[src/rtl/shader_pkg.sv]
// Shared definitions for the shader instruction fetch unit:
// instruction field positions, op codes and fetch FSM states.
package shader_pkg;

  localparam int OP_HI   = 31;
  localparam int OP_LO   = 30;
  localparam int MASK_HI = 29;
  localparam int MASK_LO = 26;
  localparam int DEST_HI = 25;
  localparam int DEST_LO = 23;
  localparam int SRCA_HI = 22;
  localparam int SRCA_LO = 20;
  localparam int SRCB_HI = 19;
  localparam int SRCB_LO = 17;

  typedef enum logic [1:0] {
    OP_ADD = 2'd0,
    OP_MUL = 2'd1,
    OP_AND = 2'd2,
    OP_OR  = 2'd3
  } op_e;

  typedef enum logic [1:0] {
    S_IDLE  = 2'd0,
    S_FETCH = 2'd1,
    S_DRAIN = 2'd2
  } state_e;

endpackage

[src/rtl/shader_instr_fifo.sv]
// DEPTH x 32 instruction FIFO with synchronous clear.
// Ports: clear/push/pop in, head word, count, full/empty out.
module shader_instr_fifo #(
  parameter int DEPTH = 4,
  localparam int PW = $clog2(DEPTH),
  localparam int CW = PW + 1
) (
  input  logic          clk,
  input  logic          rst_n,
  input  logic          clear_i,
  input  logic          push_i,
  input  logic [31:0]   data_i,
  input  logic          pop_i,
  output logic [31:0]   head_o,
  output logic [CW-1:0] count_o,
  output logic          full_o,
  output logic          empty_o
);

  logic [31:0]   mem_q [DEPTH];
  logic [PW-1:0] wptr_q, rptr_q;
  logic [CW-1:0] cnt_q;
  logic          do_push, do_pop;

  assign full_o  = (cnt_q == CW'(DEPTH));
  assign empty_o = (cnt_q == '0);
  assign do_push = push_i && !full_o;
  assign do_pop  = pop_i && !empty_o;
  assign head_o  = mem_q[rptr_q];
  assign count_o = cnt_q;

  always_ff @(posedge clk or negedge rst_n) begin
    if (!rst_n) begin
      wptr_q <= '0;
      rptr_q <= '0;
      cnt_q  <= '0;
    end else if (clear_i) begin
      wptr_q <= '0;
      rptr_q <= '0;
      cnt_q  <= '0;
    end else begin
      if (do_push) wptr_q <= wptr_q + PW'(1);
      if (do_pop)  rptr_q <= rptr_q + PW'(1);
      cnt_q <= cnt_q + CW'(do_push) - CW'(do_pop);
    end
  end

  always_ff @(posedge clk) begin
    if (do_push && !clear_i) mem_q[wptr_q] <= data_i;
  end

endmodule

[src/rtl/shader_instr_fetch.sv]
// Start/length-driven shader word prefetcher feeding the SIMD
// execute stage. Ports: start/base/len/flush control, one-
// outstanding memory read port, decoded iv/ir instruction port.
module shader_instr_fetch #(
  parameter int DEPTH = 4,
  parameter int AW    = 8
) (
  input  logic          clk,
  input  logic          rst_n,
  input  logic          start,
  input  logic [AW-1:0] base_addr,
  input  logic [AW-1:0] prog_len,
  input  logic          flush,
  output logic          busy,
  output logic          mem_req,
  output logic [AW-1:0] mem_addr,
  input  logic          mem_gnt,
  input  logic          mem_rvalid,
  input  logic [31:0]   mem_rdata,
  output logic          iv,
  input  logic          ir,
  output logic [1:0]    op,
  output logic [3:0]    mask,
  output logic [2:0]    dest,
  output logic [2:0]    src_a,
  output logic [2:0]    src_b
);
  import shader_pkg::*;

  localparam int CW = $clog2(DEPTH) + 1;

  state_e        state_q, state_d;
  logic [AW-1:0] base_q, base_d;
  logic [AW-1:0] len_q, len_d;
  logic [AW-1:0] gcnt_q, gcnt_d;
  logic          infl_q, infl_d;
  logic          disc_q, disc_d;

  logic [CW-1:0] cnt;
  logic          full, empty;
  logic [31:0]   head;
  logic          grant, push, pop;
  logic          last_gnt, start_ok, drain_done;
  logic          unused_lo;

  assign grant    = mem_req && mem_gnt;
  assign pop      = iv && ir;
  assign push     = mem_rvalid && infl_q && !disc_q && !flush;
  assign last_gnt = grant && (gcnt_q == len_q - AW'(1));
  assign start_ok = start && !flush && !disc_q
                 && (prog_len != '0);
  // Empty after this cycle's pop, nothing left to arrive.
  assign drain_done = !infl_q
                   && (empty || (cnt == CW'(1) && pop));

  // One read in flight at most, so the credit check
  // count + inflight < DEPTH reduces to !inflight && !full.
  assign mem_req  = (state_q == S_FETCH) && !infl_q && !full;
  assign mem_addr = base_q + gcnt_q;
  assign busy     = (state_q != S_IDLE) || disc_q;

  assign iv    = !empty;
  assign op    = iv ? head[OP_HI:OP_LO]     : '0;
  assign mask  = iv ? head[MASK_HI:MASK_LO] : '0;
  assign dest  = iv ? head[DEST_HI:DEST_LO] : '0;
  assign src_a = iv ? head[SRCA_HI:SRCA_LO] : '0;
  assign src_b = iv ? head[SRCB_HI:SRCB_LO] : '0;
  assign unused_lo = ^head[SRCB_LO-1:0];

  always_comb begin
    state_d = state_q;
    base_d  = base_q;
    len_d   = len_q;
    gcnt_d  = gcnt_q;
    infl_d  = infl_q;
    disc_d  = disc_q;
    if (mem_rvalid && infl_q) begin
      infl_d = 1'b0;
      disc_d = 1'b0;
    end
    if (grant) begin
      infl_d = 1'b1;
      gcnt_d = gcnt_q + AW'(1);
    end
    unique case (state_q)
      S_IDLE: begin
        if (start_ok) begin
          state_d = S_FETCH;
          base_d  = base_addr;
          len_d   = prog_len;
          gcnt_d  = '0;
        end
      end
      S_FETCH: if (last_gnt)   state_d = S_DRAIN;
      S_DRAIN: if (drain_done) state_d = S_IDLE;
      default: state_d = S_IDLE;
    endcase
    // A read still owed by memory must be swallowed.
    if (flush) begin
      state_d = S_IDLE;
      infl_d  = (infl_q && !mem_rvalid) || grant;
      disc_d  = infl_d;
    end
  end

  always_ff @(posedge clk or negedge rst_n) begin
    if (!rst_n) begin
      state_q <= S_IDLE;
      base_q  <= '0;
      len_q   <= '0;
      gcnt_q  <= '0;
      infl_q  <= 1'b0;
      disc_q  <= 1'b0;
    end else begin
      state_q <= state_d;
      base_q  <= base_d;
      len_q   <= len_d;
      gcnt_q  <= gcnt_d;
      infl_q  <= infl_d;
      disc_q  <= disc_d;
    end
  end

  shader_instr_fifo #(.DEPTH(DEPTH)) u_fifo (
    .clk     (clk),
    .rst_n   (rst_n),
    .clear_i (flush),
    .push_i  (push),
    .data_i  (mem_rdata),
    .pop_i   (pop),
    .head_o  (head),
    .count_o (cnt),
    .full_o  (full),
    .empty_o (empty)
  );

endmodule

[config.mk]
export PLATFORM = ihp-sg13g2
export DESIGN_NAME = shader_instr_fetch
export DESIGN_NICKNAME = d
export VERILOG_FILES = /design/src/rtl/shader_pkg.sv /design/src/rtl/shader_instr_fifo.sv /design/src/rtl/shader_instr_fetch.sv
export SDC_FILE = /design/constraint.sdc
export NUM_CORES = 1
export LEC_CHECK = 0
export BUFFER_PORTS_ARGS = -buffer_cell sg13g2_buf_2
export CAP_MARGIN = 20
export CORE_MARGIN = 18
export CORE_UTILIZATION = 25
export CTS_BUF_LIST = sg13g2_buf_8
export DETAILED_ROUTE_END_ITERATION = 6
export HOLD_SLACK_MARGIN = 0.1
export PLACE_DENSITY_LB_ADDON = 0.3
export RECOVER_POWER = 50
export SLEW_MARGIN = 15
export SYNTH_ARGS = -nofsm -noshare
export SYNTH_HDL_FRONTEND = slang
export SYNTH_SLANG_ARGS = --single-unit
[constraint.sdc]
create_clock -name clk -period 3.92 [get_ports clk]
set_input_delay 0.196 -clock clk [delete_from_list [all_inputs] [get_ports clk]]
set_output_delay 0.196 -clock clk [all_outputs]
set_load 0.1 [all_outputs]
==> flow_summary.ini, run 1 <==
[layout]
fin_util_pct = 29.1
n_antenna_cell = 0
fin_area_mm2 = 0.0101
drive_gt1_share_pct = 14.9
fin_nets = 599
area_growth_pct = 14.5
final_cell_count_no_fill = 543
num-fill-cells = 2289

[global_route]
grt_overflow = 0
grt_pass1_vias = 3504
grt_pass1_wl_mm = 24.4
antenna_found_initial = 0
grt_max_degree = 17
grt_usage_pct = 4.31

[routing]
first_iter_violations = 109
routed_via_density = 5.90
drc = 0
routedWlPerCell_um = 29.0
ant_nets = 0
drt_wl_total_mm = 15.8
vias = 3202
drt_pass1_iterations = 4

[clocking]
cts_setup_buffers = 0
clkTransAtPathRegs_ns = 0.03
cts_resized = 0
cts.htree.levels = 4
ctsHoldBuffers = 0
insertion_delay_ns = 0.23
cts_buffers = 17
cts_tree = done
clockBufferDepth = 2
ctsRootBufferMaster = buf_8
cts.sinks = 95

[floorplanning]
die_y_um = 224
die-area_mm2 = 0.0502
start_util_pct = 25.4
ios = 81
core_mm2 = 0.0348
rows = 49
die_w_um = 224
n_tap_cell = 0

[placement]
place_congestion = 0.466
hpwl_mm = 11.9
port_buffers = 63
dp.cells = 524
pre_cts_ws_ns = 2.05
placed_cell_area_mm2 = 0.00971

[min_path]
min_path_type = input port to register

[setup_path]
cp-end-kind = output pin
required_ns = 3.72
worstSetupPathType = register to output pin
critPathLaunchType = register
crit_path_max_fanout = 8
worstPathArrival_ns = 1.88

[synthesis]
synth_seq_cells = 95
synthTopCellsByArea = dfrbpq_1 53%, mux2_1 15%, mux4_1 6.5%
yosysTopAreaCell = dfrbpq_1
postSynthCellCount = 405
synth_area_per_cell_um2 = 21.8
yosysWarnings = 1
syn_area_mm2 = 0.00883
synthDominantCellAreaShare_pct = 52.7
yosysSeqAreaShare_pct = 52.7
ys_types = 36

[sta]
tightest_slew_ns = 0.771
slew-limit-headroom_pct = 69.3
drv_fanout = 1
period_minus_slack_ns = 2.08
min_period_over_period_pct = 52.9
setup_slack_ns = 1.84
finalMaxSlewViolations = 0
tns_ns = 0
rsz0062_at_grt = false
setup_violations = 0
clock_skew_ns = 0.00744
fmax_ghz = 0.482
hold_violations = 0

[run_status]
violations = fanout limit
outcome = finished, violations left

[power]
vdd_drop_max_v = 0.00403
power_leakage_uw = 1.59
powerDensity_mw_per_mm2 = 286

[flow_run]
maxCapViolCount = 0
## through the flow
stage	hold slack, ns	power (µW)
final	0.145	2890
after global routing	0.108	3010
after CTS	0.109	2920
after detailed placement	0.311	2360
after global placement	0.308	2350
after floorplan	0.292	2240
## cell usage in the layout (no fill, tap or decap), types with 7 or more instances in the layout
cell type	count
dfrbpq_1	95
mux2_1	75
tiehi	60
buf_2	59
buf_1	30
nor2b_1	21
nor2_1	20
nand2_1	17
buf_8	17
o21ai_1	16
xnor2_1	16
mux4_1	15
xor2_1	15
a21oi_1	11
inv_1	10
and2_1	8
nor3_1	7
## worst paths after layout
kind                                          startpoint                            end  slack [ns]  depth (start not counted)
min reg2reg                u_fifo.mem_q[1][23]$_DFFE_PP_  u_fifo.mem_q[1][23]$_DFFE_PP_        0.32                          1
max in group asynchronous                          rst_n            gcnt_q[5]$_DFF_PN0_        3.14                          3
min in group asynchronous                          rst_n           len_q[2]$_DFFE_PN0P_        0.24                          1
min                                          prog_len[6]           len_q[6]$_DFFE_PN0P_        0.14                          3
max                                  gcnt_q[1]$_DFF_PN0_                    mem_addr[7]        1.84                          7
max reg2reg                           infl_q$_DFFE_PN0P_  u_fifo.mem_q[0][27]$_DFFE_PP_        2.00                          7
## routing by layer
layer   global-route usage [%]  routed length [µm]  share of wire (%)
Metal2                    11.0                8920                 57
Metal3                    6.76                6780                 43
Metal5                       0                   0                  0
Metal4                       0                  58               0.37
## state kept, by name (all words and copies together), names as in the netlist
register and count:
u_fifo.wptr_q 2, u_fifo.count_o 3, len_q 8, disc_q 1, gcnt_q 8, u_fifo.rptr_q 2, base_q 8, state_q 2
infl_q 1, u_fifo.mem_q 60
## cells in the mapped netlist, drive strengths merged
| master | count |
|---|---|
| dfrbpq | 95 |
| mux2 | 75 |
| buf | 29 |
| nor2 | 21 |
| nor2b | 21 |
| nand2 | 18 |
| o21ai | 16 |
| xnor2 | 16 |
| mux4 | 15 |
| xor2 | 15 |
| a21oi | 11 |
| inv | 9 |
| and2 | 8 |
| nor3 | 8 |
| nand3 | 6 |
| nor4 | 6 |
| or2 | 6 |
| a22oi | 5 |
| nand2b | 5 |
| a21o | 4 |
| and3 | 4 |
| a221oi | 3 |
| nand3b | 2 |
| nand4 | 2 |
| or4 | 2 |
| and4 | 1 |
| or3 | 1 |
| tiehi | 1 |
## report_power, final
group | internal (µW) | total, µW | switching (µW)
Sequential | 1540 | 1630 | 90.5
Clock | 316 | 557 | 239
Combinational | 292 | 708 | 416
## cells by family after synthesis
logic type | count (synthesis) | share of synthesized area (%)
buffers and inverters | 38 | 4.13
xor gates and xnor gates | 31 | 5.09
muxes | 90 | 21.9
DFF | 95 | 52.7
other | 1 | 0.0822
and+or+nand+nor | 111 | 11.7
AOI/OAI and AO/OA | 39 | 4.46
## worst max-delay path, cell delays in order, from the launching register on
cell and delay (ns):
dfrbpq_1 0.27, nor2_2 0.10, o21ai_1 0.13, a221oi_1 0.35, a22oi_1 0.26, and3_1 0.15, nor4_2 0.13, buf_2 0.24
## layout make-up
class	instances	area [µm²]	area share [%]
timing repair buffer	90	769	7.61
sequential	95	4650	46.0
clock buffer	17	401	3.97
tie	60	435	4.31
inverter	9	49.0	0.485
clock inverter	1	5.44	0.0538
multi-input combinational	271	3800	37.5
Power figures use the tool's default switching activity.
==> run 2, diff against run 1 <==
Clock period 3.92 ns to 2.2 ns, I/O delays scaled along.
==> flow_summary.ini, run 2 (synthesis results as in run 1) <==
[global_route]
grt_pass1_vias = 3668
grt_max_degree = 17
grt_usage_pct = 4.35
grt_overflow = 0
grt_pass1_wl_mm = 25.1
antenna_found_initial = 0

[routing]
drt_pass1_iterations = 4
routedWlPerCell_um = 27.8
routed_via_density = 5.79
drc = 0
drt_wl_total_mm = 16.1
ant_nets = 0
vias = 3350
first_iter_violations = 102

[power]
power_leakage_uw = 1.56
powerDensity_mw_per_mm2 = 487
vdd_drop_max_v = 0.00310

[clocking]
clkTransAtPathRegs_ns = 0.04
cts_tree = done
cts_buffers = 17
cts.htree.levels = 4
ctsRootBufferMaster = buf_8
cts_resized = 0
insertion_delay_ns = 0.24
cts.sinks = 95
clockBufferDepth = 2

[setup_path]
worstPathArrival_ns = 1.85
worstSetupPathType = register to output pin
required_ns = 2.09
crit_buf_inv = 1
cpPeakStageDelay_ns = 0.33
cp_cell_sequence = or2_2, and2_1, a221oi_1, a22oi_1, and3_1, nor4_2, buf_2
crit_slowest_cell = a221oi_1
critPathTopFamily = compound AO/OA/AOI/OAI gates
critPathLaunchType = register
cp-end-kind = output pin
crit_path_max_fanout = 8

[sta]
tightest_slew_ns = 0.577
hold_violations = 0
drv_fanout = 1
period_minus_slack_ns = 1.96
min_period_over_period_pct = 89.2
setup_violations = 0
fmax_ghz = 0.510
rsz0062_at_grt = false
tns_ns = 0
finalMaxSlewViolations = 0
slew-limit-headroom_pct = 77.0
clock_skew_ns = 0.00938

[floorplanning]
core_mm2 = 0.0348
die_y_um = 224
n_tap_cell = 0
start_util_pct = 25.4
die_w_um = 224
rows = 49
ios = 81
die-area_mm2 = 0.0502

[layout]
fin_area_mm2 = 0.0107
final_cell_mix = 95 x dfrbpq_1, 75 x mux2_1, 60 x tiehi
regMostFlops = u_fifo.mem_q
fin_nets = 635
drive_gt1_share_pct = 13.6
regArea_mm2 = 0.00465
multi_input_area_mm2 = 0.00380
mostFrequentLayoutCell = dfrbpq_1
n_antenna_cell = 0
area_growth_pct = 20.8
num-fill-cells = 2272
largest_register_ffs = 60

[run_status]
violations = fanout limit
outcome = finished, violations left

[flow_run]
maxCapViolCount = 0

[min_path]
min_path_type = input port to register

[placement]
hpwl_mm = 12.2
port_buffers = 63
placed_cell_area_mm2 = 0.00973
place_congestion = 0.465
## run 2: changes by cell type in the layout (fill, tap and decap cells not counted)
cell           change
dlygate4sd3_1     +33
buf_2              -2
buf_1              +5
## run 2: final timing paths
kind / startpoint / to / slack, ns / cells after the start
min: ir / u_fifo.count_o[1]$_DFF_PN0_ / 0.15 / 3
min reg2reg: u_fifo.mem_q[0][21]$_DFFE_PP_ / u_fifo.mem_q[0][21]$_DFFE_PP_ / 0.32 / 1
max in group asynchronous: rst_n / u_fifo.wptr_q[0]$_DFFE_PN0P_ / 1.16 / 4
max reg2reg: infl_q$_DFFE_PN0P_ / u_fifo.mem_q[2][21]$_DFFE_PP_ / 0.45 / 7
min in group asynchronous: rst_n / len_q[3]$_DFFE_PN0P_ / 0.54 / 2
max: gcnt_q[2]$_DFF_PN0_ / mem_addr[7] / 0.24 / 7
## run 2: routing by layer
| metal | GRT usage [%] | wire, µm | vias up |
|---|---|---|---|
| Metal3 | 6.91 | 6980 | 21 |
| Metal1 | - | - | 1797 |
| Metal4 | 0 | 109 | 0 |
| Metal2 | 10.9 | 9020 | 1532 |
| Metal5 | 0 | 0 | - |
## run 2: repair_timing
action | in CTS | in global routing
setup buffers | 0 | 0
setup endpoints to repair | 0 | 0
hold buffers | 34 | 0
hold endpoints to repair | 80 | 0
## run 2: through the flow
stage | instances | power (µW) | utilization [%] | hold WS [ns] | setup slack (ns)
after detailed placement | 527 | 4200 | 28.0 | 0.281 | 0.442
after CTS | 579 | 5260 | 30.8 | 0.132 | 0.158
after global routing | 579 | 5400 | 30.7 | 0.141 | 0.0463
final | 579 | 5200 | 30.7 | 0.147 | 0.238
after floorplan | 464 | 3980 | - | 0.206 | 0.330
after global placement | 527 | 4180 | 28.0 | 0.275 | 0.494
## run 2: final cells by class
class	instances	area share, %
clock buffers	17	3.76
clock inverters	1	0.0510
inverters	9	0.459
multi-input cells	271	35.6
flip-flops and latches	95	43.6
tie cells	60	4.08
repair buffers	126	12.4
## run 2: report_power, final
group / internal, µW / switching, µW
clock network: 564 / 439
registers: 2740 / 161
logic: 546 / 749
total: 3850 / 1350
## run 2: worst reg2reg max path, stage delays in order, from the launching register on
cell and delay, ns:
dfrbpq_1 0.21, nand2_1 0.10, nor3_1 0.27, nand2_1 0.21
nor2_1 0.09, nand2_1 0.32, buf_2 0.26, mux2_1 0.17
